$ cat config.mk
export PLATFORM = asap7
export DESIGN_NAME = id_ex_stage_flat
export DESIGN_NICKNAME = d
export VERILOG_FILES = /design/src/rtl/id_ex_stage_if.sv /design/src/rtl/id_ex_stage.sv /design/src/flat_wrapper.sv
export SDC_FILE = /design/constraint.sdc
export NUM_CORES = 1
export LEC_CHECK = 0
export BUFFER_PORTS_ARGS = -buffer_cell BUFx4_ASAP7_75t_R
export CORE_ASPECT_RATIO = 1.1
export CORE_MARGIN = 2.5
export CORE_UTILIZATION = 34
export CORNER = WC
export CTS_CLUSTER_DIAMETER = 5
export DETAILED_ROUTE_END_ITERATION = 7
export PLACE_DENSITY_LB_ADDON = 0.05
export SYNTH_ARGS = -nofsm -noshare
export SYNTH_HDL_FRONTEND = slang
export SYNTH_SLANG_ARGS = --single-unit
$ cat constraint.sdc
# times in ps, capacitances in fF
create_clock -name clk -period 250 [get_ports clk]
set_input_delay 0 -clock clk [delete_from_list [all_inputs] [get_ports clk]]
set_output_delay 0 -clock clk [all_outputs]
set_load 0.5 [all_outputs]
$ cat src/rtl/id_ex_stage_if.sv
// Decode-to-execute bundle: decode-side fields and the registered execute-side outputs.
// The master drives the decode side; the slave (the stage) drives the execute side.
interface id_ex_stage_if #(
    parameter int unsigned DATA_WIDTH    = 64,
    parameter int unsigned OPCODE_LENGTH = 4,
    parameter int unsigned REG_ADDR_W    = 5
);
    logic                     stall;
    logic                     flush;
    logic                     in_valid;
    logic [DATA_WIDTH-1:0]    rd_data1;
    logic [DATA_WIDTH-1:0]    rd_data2;
    logic [DATA_WIDTH-1:0]    imm;
    logic                     alu_src;
    logic [1:0]               alu_op;
    logic [2:0]               funct3;
    logic                     funct7_b5;
    logic [REG_ADDR_W-1:0]    rd_addr;
    logic                     reg_write;
    logic                     mem_read;
    logic                     mem_write;
    logic                     mem_to_reg;

    logic [DATA_WIDTH-1:0]    SrcA;
    logic [DATA_WIDTH-1:0]    SrcB;
    logic [OPCODE_LENGTH-1:0] ALUCC;
    logic                     ex_valid;
    logic                     ex_reg_write;
    logic                     ex_mem_read;
    logic                     ex_mem_write;
    logic                     ex_mem_to_reg;
    logic                     ex_illegal;
    logic [REG_ADDR_W-1:0]    ex_rd_addr;
    logic [DATA_WIDTH-1:0]    ex_store_data;

    modport master (
        output stall, flush, in_valid, rd_data1, rd_data2, imm, alu_src, alu_op,
               funct3, funct7_b5, rd_addr, reg_write, mem_read, mem_write, mem_to_reg,
        input  SrcA, SrcB, ALUCC, ex_valid, ex_reg_write, ex_mem_read, ex_mem_write,
               ex_mem_to_reg, ex_illegal, ex_rd_addr, ex_store_data
    );

    modport slave (
        input  stall, flush, in_valid, rd_data1, rd_data2, imm, alu_src, alu_op,
               funct3, funct7_b5, rd_addr, reg_write, mem_read, mem_write, mem_to_reg,
        output SrcA, SrcB, ALUCC, ex_valid, ex_reg_write, ex_mem_read, ex_mem_write,
               ex_mem_to_reg, ex_illegal, ex_rd_addr, ex_store_data
    );
endinterface

$ cat src/rtl/id_ex_stage.sv
// ID/EX pipeline register with ALU-control decode; every output comes straight from a flop.
// Priority on each edge: reset > flush > stall > load (in_valid=0 loads a bubble).
module id_ex_stage #(
    parameter int unsigned DATA_WIDTH    = 64,
    parameter int unsigned OPCODE_LENGTH = 4,
    parameter int unsigned REG_ADDR_W    = 5
) (
    input  logic          clk,
    input  logic          reset,
    id_ex_stage_if.slave  bus
);
    localparam logic [OPCODE_LENGTH-1:0] CC_AND = OPCODE_LENGTH'(4'b0000);
    localparam logic [OPCODE_LENGTH-1:0] CC_OR  = OPCODE_LENGTH'(4'b0001);
    localparam logic [OPCODE_LENGTH-1:0] CC_ADD = OPCODE_LENGTH'(4'b0010);
    localparam logic [OPCODE_LENGTH-1:0] CC_SUB = OPCODE_LENGTH'(4'b0110);

    logic [DATA_WIDTH-1:0]    r_src_a;
    logic [DATA_WIDTH-1:0]    r_src_b;
    logic [DATA_WIDTH-1:0]    r_store_data;
    logic [OPCODE_LENGTH-1:0] r_alucc;
    logic [REG_ADDR_W-1:0]    r_rd_addr;
    logic                     r_valid;
    logic                     r_reg_write;
    logic                     r_mem_read;
    logic                     r_mem_write;
    logic                     r_mem_to_reg;
    logic                     r_illegal;

    logic [OPCODE_LENGTH-1:0] w_alucc;
    logic                     w_legal;
    logic [DATA_WIDTH-1:0]    w_src_b;
    logic                     w_load_bubble;

    always_comb begin
        w_alucc = CC_ADD;
        w_legal = 1'b1;
        case (bus.alu_op)
            2'b00: w_alucc = CC_ADD;
            2'b01: w_alucc = CC_SUB;
            2'b10: begin
                case (bus.funct3)
                    3'b000:  w_alucc = bus.funct7_b5 ? CC_SUB : CC_ADD;
                    3'b111:  w_alucc = CC_AND;
                    3'b110:  w_alucc = CC_OR;
                    default: w_legal = 1'b0;
                endcase
            end
            2'b11: begin
                // I-type: funct7 bit 30 belongs to the immediate, so it never selects SUB
                case (bus.funct3)
                    3'b000:  w_alucc = CC_ADD;
                    3'b111:  w_alucc = CC_AND;
                    3'b110:  w_alucc = CC_OR;
                    default: w_legal = 1'b0;
                endcase
            end
            default: w_legal = 1'b0;
        endcase
    end

    assign w_src_b       = bus.alu_src ? bus.imm : bus.rd_data2;
    assign w_load_bubble = reset | bus.flush | (~bus.stall & ~bus.in_valid);

    always_ff @(posedge clk) begin
        if (w_load_bubble) begin
            r_valid      <= 1'b0;
            r_reg_write  <= 1'b0;
            r_mem_read   <= 1'b0;
            r_mem_write  <= 1'b0;
            r_mem_to_reg <= 1'b0;
            r_illegal    <= 1'b0;
            r_rd_addr    <= '0;
            r_src_a      <= '0;
            r_src_b      <= '0;
            r_store_data <= '0;
            r_alucc      <= CC_ADD;
        end else if (!bus.stall) begin
            // Illegal encodings still advance as valid, but with side effects suppressed
            r_valid      <= 1'b1;
            r_reg_write  <= bus.reg_write & w_legal;
            r_mem_read   <= bus.mem_read & w_legal;
            r_mem_write  <= bus.mem_write & w_legal;
            r_mem_to_reg <= bus.mem_to_reg;
            r_illegal    <= ~w_legal;
            r_rd_addr    <= bus.rd_addr;
            r_src_a      <= bus.rd_data1;
            r_src_b      <= w_src_b;
            r_store_data <= bus.rd_data2;
            r_alucc      <= w_legal ? w_alucc : CC_ADD;
        end
    end

    assign bus.SrcA          = r_src_a;
    assign bus.SrcB          = r_src_b;
    assign bus.ALUCC         = r_alucc;
    assign bus.ex_valid      = r_valid;
    assign bus.ex_reg_write  = r_reg_write;
    assign bus.ex_mem_read   = r_mem_read;
    assign bus.ex_mem_write  = r_mem_write;
    assign bus.ex_mem_to_reg = r_mem_to_reg;
    assign bus.ex_illegal    = r_illegal;
    assign bus.ex_rd_addr    = r_rd_addr;
    assign bus.ex_store_data = r_store_data;
endmodule

$ cat src/flat_wrapper.sv
// flat-port wrapper written by rule: the top's interface ports become plain ports
module id_ex_stage_flat 
#(
    parameter int unsigned DATA_WIDTH    = 64,
    parameter int unsigned OPCODE_LENGTH = 4,
    parameter int unsigned REG_ADDR_W    = 5
)
  (clk, reset, bus_stall, bus_flush, bus_in_valid, bus_rd_data1, bus_rd_data2, bus_imm, bus_alu_src, bus_alu_op, bus_funct3, bus_funct7_b5, bus_rd_addr, bus_reg_write, bus_mem_read, bus_mem_write, bus_mem_to_reg, bus_SrcA, bus_SrcB, bus_ALUCC, bus_ex_valid, bus_ex_reg_write, bus_ex_mem_read, bus_ex_mem_write, bus_ex_mem_to_reg, bus_ex_illegal, bus_ex_rd_addr, bus_ex_store_data);
  id_ex_stage_if #(.DATA_WIDTH(DATA_WIDTH), .OPCODE_LENGTH(OPCODE_LENGTH), .REG_ADDR_W(REG_ADDR_W)) bus_i ();
  input  logic clk;
  input  logic reset;
  input wire logic [$bits(bus_i.stall)-1:0] bus_stall;
  input wire logic [$bits(bus_i.flush)-1:0] bus_flush;
  input wire logic [$bits(bus_i.in_valid)-1:0] bus_in_valid;
  input wire logic [$bits(bus_i.rd_data1)-1:0] bus_rd_data1;
  input wire logic [$bits(bus_i.rd_data2)-1:0] bus_rd_data2;
  input wire logic [$bits(bus_i.imm)-1:0] bus_imm;
  input wire logic [$bits(bus_i.alu_src)-1:0] bus_alu_src;
  input wire logic [$bits(bus_i.alu_op)-1:0] bus_alu_op;
  input wire logic [$bits(bus_i.funct3)-1:0] bus_funct3;
  input wire logic [$bits(bus_i.funct7_b5)-1:0] bus_funct7_b5;
  input wire logic [$bits(bus_i.rd_addr)-1:0] bus_rd_addr;
  input wire logic [$bits(bus_i.reg_write)-1:0] bus_reg_write;
  input wire logic [$bits(bus_i.mem_read)-1:0] bus_mem_read;
  input wire logic [$bits(bus_i.mem_write)-1:0] bus_mem_write;
  input wire logic [$bits(bus_i.mem_to_reg)-1:0] bus_mem_to_reg;
  output wire logic [$bits(bus_i.SrcA)-1:0] bus_SrcA;
  output wire logic [$bits(bus_i.SrcB)-1:0] bus_SrcB;
  output wire logic [$bits(bus_i.ALUCC)-1:0] bus_ALUCC;
  output wire logic [$bits(bus_i.ex_valid)-1:0] bus_ex_valid;
  output wire logic [$bits(bus_i.ex_reg_write)-1:0] bus_ex_reg_write;
  output wire logic [$bits(bus_i.ex_mem_read)-1:0] bus_ex_mem_read;
  output wire logic [$bits(bus_i.ex_mem_write)-1:0] bus_ex_mem_write;
  output wire logic [$bits(bus_i.ex_mem_to_reg)-1:0] bus_ex_mem_to_reg;
  output wire logic [$bits(bus_i.ex_illegal)-1:0] bus_ex_illegal;
  output wire logic [$bits(bus_i.ex_rd_addr)-1:0] bus_ex_rd_addr;
  output wire logic [$bits(bus_i.ex_store_data)-1:0] bus_ex_store_data;
  assign bus_i.stall = bus_stall;
  assign bus_i.flush = bus_flush;
  assign bus_i.in_valid = bus_in_valid;
  assign bus_i.rd_data1 = bus_rd_data1;
  assign bus_i.rd_data2 = bus_rd_data2;
  assign bus_i.imm = bus_imm;
  assign bus_i.alu_src = bus_alu_src;
  assign bus_i.alu_op = bus_alu_op;
  assign bus_i.funct3 = bus_funct3;
  assign bus_i.funct7_b5 = bus_funct7_b5;
  assign bus_i.rd_addr = bus_rd_addr;
  assign bus_i.reg_write = bus_reg_write;
  assign bus_i.mem_read = bus_mem_read;
  assign bus_i.mem_write = bus_mem_write;
  assign bus_i.mem_to_reg = bus_mem_to_reg;
  assign bus_SrcA = bus_i.SrcA;
  assign bus_SrcB = bus_i.SrcB;
  assign bus_ALUCC = bus_i.ALUCC;
  assign bus_ex_valid = bus_i.ex_valid;
  assign bus_ex_reg_write = bus_i.ex_reg_write;
  assign bus_ex_mem_read = bus_i.ex_mem_read;
  assign bus_ex_mem_write = bus_i.ex_mem_write;
  assign bus_ex_mem_to_reg = bus_i.ex_mem_to_reg;
  assign bus_ex_illegal = bus_i.ex_illegal;
  assign bus_ex_rd_addr = bus_i.ex_rd_addr;
  assign bus_ex_store_data = bus_i.ex_store_data;
  id_ex_stage #(.DATA_WIDTH(DATA_WIDTH), .OPCODE_LENGTH(OPCODE_LENGTH), .REG_ADDR_W(REG_ADDR_W)) u_core (.clk(clk), .reset(reset), .bus(bus_i));
endmodule
==> results of run 1 <==
[layout by cell type, fill, tap and decap left out]
| master | netlist | layout |
|---|---|---|
| INVx2_ASAP7_75t_R | 1 | 37 |
| NOR3x1_ASAP7_75t_R | 1 | 1 |
| OR4x1_ASAP7_75t_R | 1 | 1 |
| OR2x2_ASAP7_75t_R | 133 | 133 |
| BUFx2_ASAP7_75t_R | 207 | 540 |
| OA21x2_ASAP7_75t_R | 4 | 4 |
| BUFx4_ASAP7_75t_R | 0 | 211 |
| BUFx4f_ASAP7_75t_R | 2 | 170 |
| INVx5_ASAP7_75t_R | 0 | 7 |
| INVx4_ASAP7_75t_R | 0 | 1 |
| NAND2x1_ASAP7_75t_R | 66 | 66 |
| AND3x1_ASAP7_75t_R | 1 | 1 |
| OA211x2_ASAP7_75t_R | 201 | 201 |
| BUFx3_ASAP7_75t_R | 70 | 9 |
| AND4x1_ASAP7_75t_R | 1 | 1 |
| BUFx5_ASAP7_75t_R | 0 | 1 |
| NOR2x1_ASAP7_75t_R | 2 | 2 |
| INVx3_ASAP7_75t_R | 0 | 4 |
| AND2x2_ASAP7_75t_R | 75 | 75 |
| AND5x1_ASAP7_75t_R | 1 | 1 |
| AOI21x1_ASAP7_75t_R | 1 | 1 |
| INVx6_ASAP7_75t_R | 0 | 1 |
| AO21x1_ASAP7_75t_R | 65 | 65 |
| BUFx8_ASAP7_75t_R | 0 | 5 |
| TIELOx1_ASAP7_75t_R | 1 | 1 |
| INVx1_ASAP7_75t_R | 210 | 172 |
| BUFx24_ASAP7_75t_R | 0 | 5 |
| DFFHQNx1_ASAP7_75t_R | 206 | 206 |
| BUFx16f_ASAP7_75t_R | 0 | 32 |
| BUFx6f_ASAP7_75t_R | 3 | 61 |
| BUFx10_ASAP7_75t_R | 0 | 4 |
| OAI21x1_ASAP7_75t_R | 2 | 2 |
[cells in the mapped netlist (all sizes together)]
cell type  number
OAI21           2
OA211         201
AND4            1
AOI21           1
OR4             1
OR2           133
OA21            4
AND3            1
DFFHQN        206
AND2           75
TIELO           1
INV           211
BUF           282
AO21           65
NOR2            2
AND5            1
NOR3            1
NAND2          66
[power breakdown]
group	internal (mW)	total [mW]	leakage [nW]	switching, mW
Clock	0.977	1.39	332	0.416
Sequential	0.811	0.822	541	0.0105
Combinational	0.271	0.414	2910	0.141
[per-stage QoR]
stage                     worst slack, ps  power [mW]
after CTS                           -23.4        2.63
after detailed placement            -29.4        1.15
after global routing                -25.7        2.70
final                               -10.4        2.63
after global placement              -32.2        1.15
after floorplan                      14.6        1.03
[metal layers]
metal  wire (um)  vias to the layer above  part of all wire  global-route usage
M4           715                      266              0.15              0.0626
M5           474                        0             0.097              0.0505
M2          1720                     6485              0.35               0.165
M7             0                        -                 0                   0
M6             0                        0                 0                   0
M3          1980                      758              0.40               0.147
M1             -                     5257                 -                   -
[final cells by class]
cell class                 count  share of cell area
timing repair buffer         988               0.384
clock inverter                11             0.00447
tie                            1            0.000186
multi-input combinational    554               0.232
sequential                   206               0.256
clock buffer                  50              0.0618
tap                          158              0.0196
inverter                     211              0.0419
[worst max-delay path: stages, from the launching register on]
cell                  delay, ps
DFFHQNx1_ASAP7_75t_R         85
INVx1_ASAP7_75t_R            24
BUFx4f_ASAP7_75t_R           28
[how the worst max path moves through the flow]
| stage | startpoint | endpoint | cells past startpoint |
|---|---|---|---|
| after global placement | reset | u_core.bus.ex_store_data[12]$_SDFFE_PP0N_ | 5 |
| final | u_core.bus.SrcB[28]$_SDFFE_PP0N_ | bus_SrcB[28] | 2 |
| after global routing | u_core.bus.ALUCC[2]$_SDFFE_PP0N_ | bus_ALUCC[2] | 2 |
| after floorplan | reset | u_core.bus.ex_store_data[36]$_SDFFE_PP0N_ | 6 |
| after detailed placement | reset | u_core.bus.ex_store_data[15]$_SDFFE_PP0N_ | 5 |
| after CTS | u_core.bus.ALUCC[2]$_SDFFE_PP0N_ | bus_ALUCC[2] | 2 |
[timing repair]
item,CTS,global route
setup buffers,105,60
hold buffers,351,19
setup endpoints to repair,206,206
endpoints found under the hold margin,205,17
gates resized for setup,215,69
[cell families after synthesis]
family                 after synthesis  synth area share
AOI/OAI and AO/OA                  273             0.205
buffers and inverters              493             0.213
DFF                                206             0.412
other                                1          0.000300
and+or+nand+nor                    281             0.169
==> run_summary.xml, run 1 <==
<?xml version="1.0" encoding="UTF-8"?>
<metrics>
  <group name="timing">
    <metric name="period_share" unit="">1.04</metric>
    <metric name="slew_headroom" unit="">0.562</metric>
    <metric name="worstMarginPinSlew" unit="ps">140</metric>
    <metric name="worst_clock_skew" unit="ps">0</metric>
    <metric name="aggregate_negative_setup_slack" unit="ps">-311</metric>
    <metric name="fin_worst_hold_slack" unit="ps">1.74</metric>
    <metric name="rsz0062_at_grt" unit="">true</metric>
    <metric name="max_slew_violation_count" unit="">0</metric>
    <metric name="fin_crit" unit="ps">260</metric>
    <metric name="finalHoldViolCount" unit="">0</metric>
    <metric name="fmax" unit="GHz">3.84</metric>
    <metric name="setup_viol" unit="">115</metric>
    <metric name="layout_setup_ws" unit="ps">-10.4</metric>
  </group>
  <group name="run_status">
    <metric name="run_status" unit="">finished, violations left</metric>
    <metric name="violations" unit="">setup timing</metric>
  </group>
  <group name="cts">
    <metric name="clock_sinks" unit="">206</metric>
    <metric name="h-tree-depth" unit="">2</metric>
    <metric name="clock_buffers_created_by_tritoncts" unit="">34</metric>
    <metric name="clk_path_buf_depth" unit="">3</metric>
    <metric name="cts_tree" unit="">done</metric>
    <metric name="clock-root-buffer" unit="">BUFx8_ASAP7_75t_R</metric>
    <metric name="clkLatencyLatePin" unit="ps">124</metric>
    <metric name="clk_pin_slew_worst_paths" unit="ps">16</metric>
  </group>
  <group name="die">
    <metric name="fp.dieH" unit="um">26.7</metric>
    <metric name="rows" unit="">79</metric>
    <metric name="placeable_core_region" unit="um^2">419</metric>
    <metric name="io-pin-count" unit="">420</metric>
    <metric name="design.die.area" unit="um^2">661</metric>
    <metric name="die_width" unit="um">24.7</metric>
    <metric name="initial_utilization" unit="">0.348</metric>
  </group>
  <group name="global_route">
    <metric name="first_global_vias" unit="">12089</metric>
    <metric name="grt_first_pass_wirelength" unit="um">7010</metric>
    <metric name="gr_overflow_total" unit="">0</metric>
    <metric name="grt_start_max_net_pins" unit="">66</metric>
    <metric name="grt_usage" unit="">0.0852</metric>
  </group>
  <group name="routing">
    <metric name="remaining_drc_errors" unit="">0</metric>
    <metric name="drt_pre_antenna_iters" unit="">4</metric>
    <metric name="drt_iter0_drc" unit="">260</metric>
    <metric name="final_ant_viol_nets" unit="">0</metric>
    <metric name="routed-via-count" unit="">12766</metric>
    <metric name="avg_wl_per_cell" unit="um">2.25</metric>
    <metric name="detail_route.vias_per_cell" unit="">5.86</metric>
    <metric name="routed_wl" unit="um">4890</metric>
  </group>
  <group name="yosys">
    <metric name="postSynthCellCount" unit="">1254</metric>
    <metric name="synth_seq_area_share" unit="">0.412</metric>
    <metric name="synth_top_area_cell" unit="">DFFHQNx1_ASAP7_75t_R</metric>
    <metric name="syn_area" unit="um^2">146</metric>
    <metric name="postSynthRegisterBits" unit="">206</metric>
    <metric name="synthDominantCellAreaShare" unit="">0.412</metric>
    <metric name="synth_top_cells_by_area" unit="">DFFHQNx1_ASAP7_75t_R (41%), OA211x2_ASAP7_75t_R (16%), BUFx2_ASAP7_75t_R (10%)</metric>
    <metric name="synth.distinct_cells" unit="">22</metric>
    <metric name="mappedNetlistNets" unit="">1467</metric>
    <metric name="synth.avg_cell_area" unit="um^2">0.116</metric>
    <metric name="synth-warning-count" unit="">1</metric>
  </group>
  <group name="final_layout">
    <metric name="final_layout_size_suffix_gt1_frac" unit="">0.743</metric>
    <metric name="final_cell_area" unit="um^2">235</metric>
    <metric name="num-nets-final" unit="">2209</metric>
    <metric name="finish.cell_count_without_fillers" unit="">2179</metric>
    <metric name="regArea" unit="um^2">60.1</metric>
    <metric name="multi_input_area" unit="um^2">54.6</metric>
    <metric name="fillerInstances" unit="">2234</metric>
    <metric name="fin_util" unit="">0.560</metric>
    <metric name="insertedDiodeCount" unit="">0</metric>
    <metric name="layout-area-overhead-vs-synth" unit="%">61.1</metric>
  </group>
  <group name="worst_hold_path">
    <metric name="worstHoldStart" unit="">bus_funct3[1]</metric>
    <metric name="timing.hold.worst_endpoint" unit="">u_core.bus.ex_illegal$_SDFFE_PP0N_</metric>
    <metric name="hold_path_class" unit="">in -&gt; reg</metric>
    <metric name="holdPathStages" unit="">5</metric>
  </group>
  <group name="placement">
    <metric name="dpl.hpwl" unit="um">3530</metric>
    <metric name="place.gp.congestion" unit="">0.541</metric>
    <metric name="dpl.cell_count" unit="">1583</metric>
    <metric name="placement.cell_area" unit="um^2">176</metric>
    <metric name="place.port_buffers" unit="">418</metric>
  </group>
  <group name="power_and_ir_drop">
    <metric name="power.leakage" unit="nW">3790</metric>
    <metric name="worst_ir_drop_vdd" unit="mV">4.69</metric>
    <metric name="powerDensity" unit="mW/mm^2">11200</metric>
  </group>
  <group name="setup_path">
    <metric name="required" unit="ps">250</metric>
    <metric name="r2r_cells" unit="">5</metric>
    <metric name="startpoint_type" unit="">flip-flop</metric>
    <metric name="critPathCaptureType" unit="">output port</metric>
    <metric name="launch_point_of_the_worst_reg_to_reg_path" unit="">u_core.bus.ex_reg_write$_SDFFE_PP0N_</metric>
    <metric name="worst-setup-path-type" unit="">reg -&gt; out</metric>
    <metric name="r2r_slack" unit="ps">18</metric>
    <metric name="worstPathArrival" unit="ps">260</metric>
    <metric name="cp_max_fo" unit="">2</metric>
    <metric name="rr_endpoint" unit="">u_core.bus.ex_reg_write$_SDFFE_PP0N_</metric>
  </group>
  <group name="job">
    <metric name="cap_viol_max_count" unit="">0</metric>
  </group>
</metrics>
Power figures use the tool's default switching activity.
==> inputs of run 2 (changes only) <==
--- a/config.mk
+++ b/config.mk
@@ -8,7 +8,7 @@
 export BUFFER_PORTS_ARGS = -buffer_cell BUFx4_ASAP7_75t_R
 export CORE_ASPECT_RATIO = 1.1
 export CORE_MARGIN = 2.5
-export CORE_UTILIZATION = 34
+export CORE_UTILIZATION = 38
 export CORNER = WC
 export CTS_CLUSTER_DIAMETER = 5
 export DETAILED_ROUTE_END_ITERATION = 7
==> run 2 against run 1 <==
The run still ends with setup timing unresolved; worst hold slack gained 6.5 ps; critical endpoint is now bus_SrcA[37]; register-to-register slack worse by 2 ps; non-clock buffer count up 286; flip-flop and latch count stayed put; largest power group unchanged; fmax decreased by 4.7%; cell count rose by 13%; highest routed layer unchanged.
==> run_summary.xml, run 2 (synthesis gave the netlist of run 1 again) <==
<?xml version="1.0" encoding="UTF-8"?>
<metrics>
  <group name="routing">
    <metric name="drt_pre_antenna_iters" unit="">4</metric>
    <metric name="drt_iter0_drc" unit="">225</metric>
    <metric name="detail_route.vias_per_cell" unit="">5.79</metric>
    <metric name="routed-via-count" unit="">14235</metric>
    <metric name="routed_wl" unit="um">5130</metric>
    <metric name="avg_wl_per_cell" unit="um">2.09</metric>
    <metric name="final_ant_viol_nets" unit="">0</metric>
    <metric name="m4RoutedLength" unit="um">729</metric>
    <metric name="detail_route.wirelength.m2" unit="um">1720</metric>
    <metric name="remaining_drc_errors" unit="">0</metric>
    <metric name="routed-wl-m3" unit="um">2280</metric>
  </group>
  <group name="placement">
    <metric name="dpl.hpwl" unit="um">3510</metric>
    <metric name="dp_slack" unit="ps">-28.6</metric>
    <metric name="place.gp.congestion" unit="">0.548</metric>
    <metric name="placement.cell_area" unit="um^2">176</metric>
    <metric name="dpl.cell_count" unit="">1583</metric>
    <metric name="place.port_buffers" unit="">418</metric>
  </group>
  <group name="setup_path">
    <metric name="launch_point_of_the_worst_reg_to_reg_path" unit="">u_core.bus.ex_reg_write$_SDFFE_PP0N_</metric>
    <metric name="startpoint_type" unit="">flip-flop</metric>
    <metric name="timing.critical_path.depth" unit="">2</metric>
    <metric name="timing.critical_path.slowest_cell_delay" unit="ps">77</metric>
    <metric name="worst-setup-path-type" unit="">reg -&gt; out</metric>
    <metric name="critical_path_cell_by_cell" unit="">INVx1 -&gt; BUFx4f</metric>
    <metric name="r2r_slack" unit="ps">16</metric>
    <metric name="timing.critical_path.max_delay_family" unit="">flip-flops</metric>
    <metric name="required" unit="ps">250</metric>
    <metric name="worstPathArrival" unit="ps">273</metric>
    <metric name="critical_path.slowest_cell" unit="">DFFHQNx1_ASAP7_75t_R</metric>
    <metric name="rr_endpoint" unit="">u_core.bus.ex_reg_write$_SDFFE_PP0N_</metric>
    <metric name="setup.worst_path.start" unit="">u_core.bus.SrcA[37]$_SDFFE_PP0N_</metric>
    <metric name="cp_max_fo" unit="">2</metric>
    <metric name="cp.buffers_inverters" unit="">2</metric>
    <metric name="r2r_cells" unit="">5</metric>
    <metric name="critPathCaptureType" unit="">output port</metric>
  </group>
  <group name="final_layout">
    <metric name="fin_util" unit="">0.663</metric>
    <metric name="final_layout_size_suffix_gt1_frac" unit="">0.776</metric>
    <metric name="layout-area-overhead-vs-synth" unit="%">71.4</metric>
    <metric name="final_cell_mix" unit="">BUFx2_ASAP7_75t_R (826), BUFx4_ASAP7_75t_R (216), DFFHQNx1_ASAP7_75t_R (206)</metric>
    <metric name="num-nets-final" unit="">2496</metric>
    <metric name="final_cell_area" unit="um^2">250</metric>
    <metric name="layout_commonest_cell" unit="">BUFx2_ASAP7_75t_R</metric>
    <metric name="finish.cell_count_without_fillers" unit="">2458</metric>
    <metric name="multi_input_area" unit="um^2">54.6</metric>
    <metric name="fillerInstances" unit="">1927</metric>
    <metric name="insertedDiodeCount" unit="">0</metric>
    <metric name="regArea" unit="um^2">60.1</metric>
  </group>
  <group name="run_status">
    <metric name="run_status" unit="">finished, violations left</metric>
    <metric name="violations" unit="">setup timing</metric>
  </group>
  <group name="global_route">
    <metric name="gr_overflow_total" unit="">0</metric>
    <metric name="grt_first_pass_wirelength" unit="um">6950</metric>
    <metric name="grt_start_max_net_pins" unit="">43</metric>
    <metric name="grt_usage" unit="">0.0922</metric>
    <metric name="first_global_vias" unit="">12116</metric>
  </group>
  <group name="die">
    <metric name="fp.dieH" unit="um">25.5</metric>
    <metric name="rows" unit="">75</metric>
    <metric name="die_width" unit="um">23.7</metric>
    <metric name="io-pin-count" unit="">420</metric>
    <metric name="design.die.area" unit="um^2">605</metric>
    <metric name="placeable_core_region" unit="um^2">377</metric>
    <metric name="initial_utilization" unit="">0.387</metric>
  </group>
  <group name="cts">
    <metric name="clk_pin_slew_worst_paths" unit="ps">23</metric>
    <metric name="h-tree-depth" unit="">2</metric>
    <metric name="clk_path_buf_depth" unit="">3</metric>
    <metric name="clkLatencyLatePin" unit="ps">138</metric>
    <metric name="clock-root-buffer" unit="">BUFx4_ASAP7_75t_R</metric>
    <metric name="cts_tree" unit="">done</metric>
    <metric name="clock_buffers_created_by_tritoncts" unit="">35</metric>
    <metric name="clock_sinks" unit="">206</metric>
  </group>
  <group name="timing">
    <metric name="layout_setup_ws" unit="ps">-23.3</metric>
    <metric name="fmax" unit="GHz">3.66</metric>
    <metric name="setup_viol" unit="">206</metric>
    <metric name="worstMarginPinSlew" unit="ps">142</metric>
    <metric name="slew_headroom" unit="">0.557</metric>
    <metric name="fin_crit" unit="ps">273</metric>
    <metric name="worst_clock_skew" unit="ps">0</metric>
    <metric name="period_share" unit="">1.09</metric>
    <metric name="finalHoldViolCount" unit="">0</metric>
    <metric name="aggregate_negative_setup_slack" unit="ps">-3224</metric>
    <metric name="max_slew_violation_count" unit="">0</metric>
    <metric name="rsz0062_at_grt" unit="">true</metric>
  </group>
  <group name="power_and_ir_drop">
    <metric name="cellInternalPower" unit="mW">1.68</metric>
    <metric name="power_switching" unit="mW">0.497</metric>
    <metric name="power.clock.fraction" unit="">0.407</metric>
    <metric name="worst_ir_drop_vdd" unit="mV">3.42</metric>
    <metric name="p_seq_frac" unit="">0.374</metric>
    <metric name="powerDensity" unit="mW/mm^2">8740</metric>
    <metric name="power_frac_comb" unit="">0.220</metric>
    <metric name="sw_frac_of_total" unit="">0.228</metric>
    <metric name="power.leakage" unit="nW">3940</metric>
  </group>
  <group name="job">
    <metric name="cap_viol_max_count" unit="">0</metric>
  </group>
  <group name="worst_hold_path">
    <metric name="worstHoldStart" unit="">bus_rd_data2[11]</metric>
    <metric name="hold_path_class" unit="">in -&gt; reg</metric>
    <metric name="holdPathStages" unit="">5</metric>
    <metric name="timing.hold.worst_endpoint" unit="">u_core.bus.SrcB[11]$_SDFFE_PP0N_</metric>
  </group>
</metrics>
==> run 2: cell count changes in the layout (fill, tap and decap cells not counted), moves of 3 or more <==
cell,before,now
BUFx4_ASAP7_75t_R,211,216
BUFx16f_ASAP7_75t_R,32,0
BUFx2_ASAP7_75t_R,540,826
BUFx8_ASAP7_75t_R,5,32
INVx5_ASAP7_75t_R,7,2
INVx3_ASAP7_75t_R,4,7
BUFx4f_ASAP7_75t_R,170,174
==> run 2: per-stage QoR <==
stage / total power, mW / hold slack (ps)
CTS: 2.11 / -52.1
global route: 2.25 / -0.108
global placement: 1.15 / 51.5
floorplan: 1.03 / 8.86
finish: 2.18 / 8.28
detailed placement: 1.15 / 53.1
==> run 2: layout make-up <==
type	instances	share of cell area
Clock inverter	8	0.00257
Multi-Input combinational cell	554	0.218
Tie cell	1	0.000175
Inverter	211	0.0395
Tap cell	150	0.0175
Sequential cell	206	0.240
Timing Repair Buffer	1274	0.445
Clock buffer	54	0.0366
==> run 2: worst reg2reg max path, stage by stage, from the launching register on <==
cell and delay (ps):
DFFHQNx1_ASAP7_75t_R 73, INVx1_ASAP7_75t_R 25, BUFx2_ASAP7_75t_R 31, AND2x2_ASAP7_75t_R 28, OA211x2_ASAP7_75t_R 37, BUFx2_ASAP7_75t_R 26
==> run 2: power by group through the flow <==
stage	clock [mW]	combinational, mW	sequential, mW
final	0.888	0.480	0.816
after CTS	0.894	0.402	0.815
after detailed placement	0	0.306	0.841
after global placement	0	0.306	0.841
after global routing	0.928	0.503	0.817
after floorplan	0	0.189	0.840
==> run 2: worst max path at each step <==
stage,end,slack (ps)
after floorplan,u_core.bus.ex_store_data[36]$_SDFFE_PP0N_,15
after global placement,u_core.bus.ex_store_data[20]$_SDFFE_PP0N_,-28
after detailed placement,u_core.bus.ex_store_data[22]$_SDFFE_PP0N_,-29
after CTS,bus_SrcB[9],-31
after global routing,bus_SrcB[63],-44
final,bus_SrcA[37],-23
==> run 2: timing repair <==
action / in CTS / in global routing
endpoints found under the setup margin: 206 / 206
pin swaps: 0 / 0
hold endpoints to repair: 206 / 92
gates resized for setup: 212 / 72
hold buffers: 353 / 273
setup buffers: 112 / 75
==> run 2: metal layers <==
layer	GRT usage	part of all wire	vias to the layer above
M2	0.168	0.33	7279
M1	-	-	5831
M3	0.165	0.45	830
M6	0	0	0
M7	0	0	-
M5	0.0497	0.078	0
M4	0.0756	0.14	295
==> inputs of run 3 (changes only) <==
--- a/config.mk
+++ b/config.mk
@@ -8,11 +8,12 @@
 export BUFFER_PORTS_ARGS = -buffer_cell BUFx4_ASAP7_75t_R
 export CORE_ASPECT_RATIO = 1.1
 export CORE_MARGIN = 2.5
-export CORE_UTILIZATION = 38
+export CORE_UTILIZATION = 45
 export CORNER = WC
 export CTS_CLUSTER_DIAMETER = 5
 export DETAILED_ROUTE_END_ITERATION = 7
 export PLACE_DENSITY_LB_ADDON = 0.05
+export SKIP_LAST_GASP = 1
 export SYNTH_ARGS = -nofsm -noshare
 export SYNTH_HDL_FRONTEND = slang
 export SYNTH_SLANG_ARGS = --single-unit
==> run 3 against run 2 <==
The flow still finishes with violations (setup timing); setup slack lost 17 ps; highest routed layer unchanged; global-route usage is 1.3 points higher; cell count increased by 4.4%; critical path type unchanged; via count is 8.8% higher.
==> run_summary.xml, run 3 (synthesis gave the netlist of run 1 again) <==
<?xml version="1.0" encoding="UTF-8"?>
<metrics>
  <group name="power_and_ir_drop">
    <metric name="p_seq_frac" unit="">0.388</metric>
    <metric name="power_switching" unit="mW">0.496</metric>
    <metric name="power.clock.fraction" unit="">0.369</metric>
    <metric name="cellInternalPower" unit="mW">1.60</metric>
    <metric name="powerDensity" unit="mW/mm^2">8160</metric>
    <metric name="sw_frac_of_total" unit="">0.236</metric>
    <metric name="power_frac_comb" unit="">0.243</metric>
    <metric name="power.leakage" unit="nW">4130</metric>
    <metric name="worst_ir_drop_vdd" unit="mV">3.57</metric>
    <metric name="total_power" unit="mW">2.10</metric>
  </group>
  <group name="timing">
    <metric name="finalHoldViolCount" unit="">0</metric>
    <metric name="worstMarginPinSlew" unit="ps">105</metric>
    <metric name="aggregate_negative_setup_slack" unit="ps">-6360</metric>
    <metric name="worst_clock_skew" unit="ps">0</metric>
    <metric name="setup_viol" unit="">208</metric>
    <metric name="period_share" unit="">1.16</metric>
    <metric name="slew_headroom" unit="">0.673</metric>
    <metric name="fin_crit" unit="ps">291</metric>
    <metric name="layout_setup_ws" unit="ps">-40.5</metric>
    <metric name="fin_worst_hold_slack" unit="ps">6.00</metric>
    <metric name="rsz0062_at_grt" unit="">true</metric>
    <metric name="fmax" unit="GHz">3.44</metric>
    <metric name="max_slew_violation_count" unit="">0</metric>
  </group>
  <group name="placement">
    <metric name="dp_slack" unit="ps">-28.2</metric>
    <metric name="placement.cell_area" unit="um^2">176</metric>
    <metric name="place.gp.congestion" unit="">0.561</metric>
    <metric name="place.port_buffers" unit="">418</metric>
    <metric name="dpl.hpwl" unit="um">3440</metric>
    <metric name="dpl.cell_count" unit="">1573</metric>
  </group>
  <group name="routing">
    <metric name="avg_wl_per_cell" unit="um">2.21</metric>
    <metric name="drt_pre_antenna_iters" unit="">4</metric>
    <metric name="routed-via-count" unit="">15481</metric>
    <metric name="detail_route.vias_per_cell" unit="">6.04</metric>
    <metric name="remaining_drc_errors" unit="">0</metric>
    <metric name="final_ant_viol_nets" unit="">0</metric>
    <metric name="drt_iter0_drc" unit="">227</metric>
    <metric name="routed_wl" unit="um">5680</metric>
  </group>
  <group name="final_layout">
    <metric name="insertedDiodeCount" unit="">0</metric>
    <metric name="layout-area-overhead-vs-synth" unit="%">76.6</metric>
    <metric name="num-nets-final" unit="">2618</metric>
    <metric name="fin_util" unit="">0.808</metric>
    <metric name="fillerInstances" unit="">1296</metric>
    <metric name="final_cell_mix" unit="">BUFx2_ASAP7_75t_R (957), BUFx4_ASAP7_75t_R (214), DFFHQNx1_ASAP7_75t_R (206)</metric>
    <metric name="multi_input_area" unit="um^2">54.6</metric>
    <metric name="final_layout_size_suffix_gt1_frac" unit="">0.791</metric>
    <metric name="final_cell_area" unit="um^2">258</metric>
    <metric name="regArea" unit="um^2">60.1</metric>
    <metric name="finish.cell_count_without_fillers" unit="">2565</metric>
    <metric name="layout_commonest_cell" unit="">BUFx2_ASAP7_75t_R</metric>
  </group>
  <group name="setup_path">
    <metric name="required" unit="ps">250</metric>
    <metric name="worstPathArrival" unit="ps">291</metric>
    <metric name="setup.worst_path.start" unit="">u_core.bus.ex_store_data[17]$_SDFFE_PP0N_</metric>
    <metric name="rr_endpoint" unit="">u_core.bus.ex_reg_write$_SDFFE_PP0N_</metric>
    <metric name="critical_path.slowest_cell" unit="">DFFHQNx1_ASAP7_75t_R</metric>
    <metric name="timing.critical_path.max_delay_family" unit="">flip-flops</metric>
    <metric name="cp-endpoint" unit="">bus_ex_store_data[17]</metric>
    <metric name="startpoint_type" unit="">flip-flop</metric>
    <metric name="critPathCaptureType" unit="">output port</metric>
    <metric name="critical_path_cell_by_cell" unit="">INVx1 -&gt; BUFx4f</metric>
    <metric name="cp.buffers_inverters" unit="">2</metric>
    <metric name="r2r_slack" unit="ps">-15</metric>
    <metric name="timing.critical_path.depth" unit="">2</metric>
    <metric name="r2r_cells" unit="">6</metric>
    <metric name="worst-setup-path-type" unit="">reg -&gt; out</metric>
    <metric name="timing.critical_path.slowest_cell_delay" unit="ps">80</metric>
    <metric name="launch_point_of_the_worst_reg_to_reg_path" unit="">u_core.bus.ex_reg_write$_SDFFE_PP0N_</metric>
    <metric name="cp_max_fo" unit="">2</metric>
  </group>
  <group name="die">
    <metric name="rows" unit="">69</metric>
    <metric name="placeable_core_region" unit="um^2">319</metric>
    <metric name="design.die.area" unit="um^2">529</metric>
    <metric name="die_width" unit="um">22.2</metric>
    <metric name="initial_utilization" unit="">0.457</metric>
    <metric name="io-pin-count" unit="">420</metric>
    <metric name="fp.dieH" unit="um">23.9</metric>
  </group>
  <group name="global_route">
    <metric name="grt_first_pass_wirelength" unit="um">7000</metric>
    <metric name="grt_usage" unit="">0.106</metric>
    <metric name="first_global_vias" unit="">12341</metric>
    <metric name="gr_overflow_total" unit="">0</metric>
    <metric name="grt_start_max_net_pins" unit="">53</metric>
  </group>
  <group name="worst_hold_path">
    <metric name="worstHoldStart" unit="">reset</metric>
    <metric name="hold_path_class" unit="">in -&gt; reg</metric>
  </group>
  <group name="cts">
    <metric name="cts_tree" unit="">done</metric>
    <metric name="clk_pin_slew_worst_paths" unit="ps">23</metric>
    <metric name="clkLatencyLatePin" unit="ps">149</metric>
    <metric name="clk_path_buf_depth" unit="">3</metric>
    <metric name="clock_sinks" unit="">206</metric>
    <metric name="h-tree-depth" unit="">1</metric>
    <metric name="clock-root-buffer" unit="">BUFx4_ASAP7_75t_R</metric>
    <metric name="clock_buffers_created_by_tritoncts" unit="">31</metric>
  </group>
  <group name="job">
    <metric name="cap_viol_max_count" unit="">0</metric>
  </group>
  <group name="run_status">
    <metric name="run_status" unit="">finished, violations left</metric>
    <metric name="violations" unit="">setup timing</metric>
  </group>
</metrics>
## run 3: changes by cell type in the layout (fill, tap and decap cells not counted), moves of 4 or more
cell                delta
BUFx3_ASAP7_75t_R      -4
BUFx8_ASAP7_75t_R      -4
BUFx4f_ASAP7_75t_R    -14
BUFx6f_ASAP7_75t_R     +7
INVx2_ASAP7_75t_R     +10
INVx1_ASAP7_75t_R     -10
BUFx2_ASAP7_75t_R    +131
## run 3: worst min path at each step
stage | end | slack [ps] | cells past startpoint
floorplan | u_core.bus.ex_illegal$_SDFFE_PP0N_ | 9 | 2
global placement | u_core.bus.ex_illegal$_SDFFE_PP0N_ | 51 | 3
detailed placement | u_core.bus.ex_illegal$_SDFFE_PP0N_ | 52 | 3
CTS | u_core.bus.ex_store_data[21]$_SDFFE_PP0N_ | -66 | 3
global route | u_core.bus.ex_store_data[43]$_SDFFE_PP0N_ | -0.06 | 6
finish | u_core.bus.ex_valid$_SDFFE_PP0N_ | 6 | 5
## run 3: metal layers
metal  GRT usage  routed length (um)  part of all wire  vias to the layer above
M1             -                   -                 -                     6072
M3         0.198                2650              0.47                     1219
M2         0.193                1760              0.31                     7913
M4        0.0783                 902              0.16                      277
M6             0                   0                 0                        0
M7             0                   0                 0                        -
M5        0.0524                 362             0.064                        0
## run 3: what timing repair did
item | 4_1_cts | 5_1_grt
resized for setup | 210 | 94
endpoints found under the setup margin | 206 | 207
hold buffers | 350 | 389
hold endpoints to repair | 206 | 142
setup buffers | 113 | 86
## run 3: final cells by class
type,count,share of cell area
clock buffer,44,0.0288
sequential,206,0.233
tap,138,0.0156
timing repair buffer,1400,0.468
tie,1,0.000170
clock inverter,11,0.00334
multi-input combinational,554,0.212
inverter,211,0.0389
## run 3: power groups by stage
stage	registers [mW]	logic [mW]	clock network [mW]
2_1_floorplan	0.840	0.189	0
3_3_place_gp	0.841	0.304	0
3_5_place_dp	0.841	0.304	0
4_1_cts	0.814	0.397	0.778
5_1_grt	0.817	0.531	0.808
6_report	0.816	0.510	0.776
## run 3: tightest hold or removal path, cell delays in order
cell and delay, ps:
BUFx4_ASAP7_75t_R 28, NOR2x1_ASAP7_75t_R 20, OA21x2_ASAP7_75t_R 39, BUFx6f_ASAP7_75t_R 46, OA21x2_ASAP7_75t_R 38
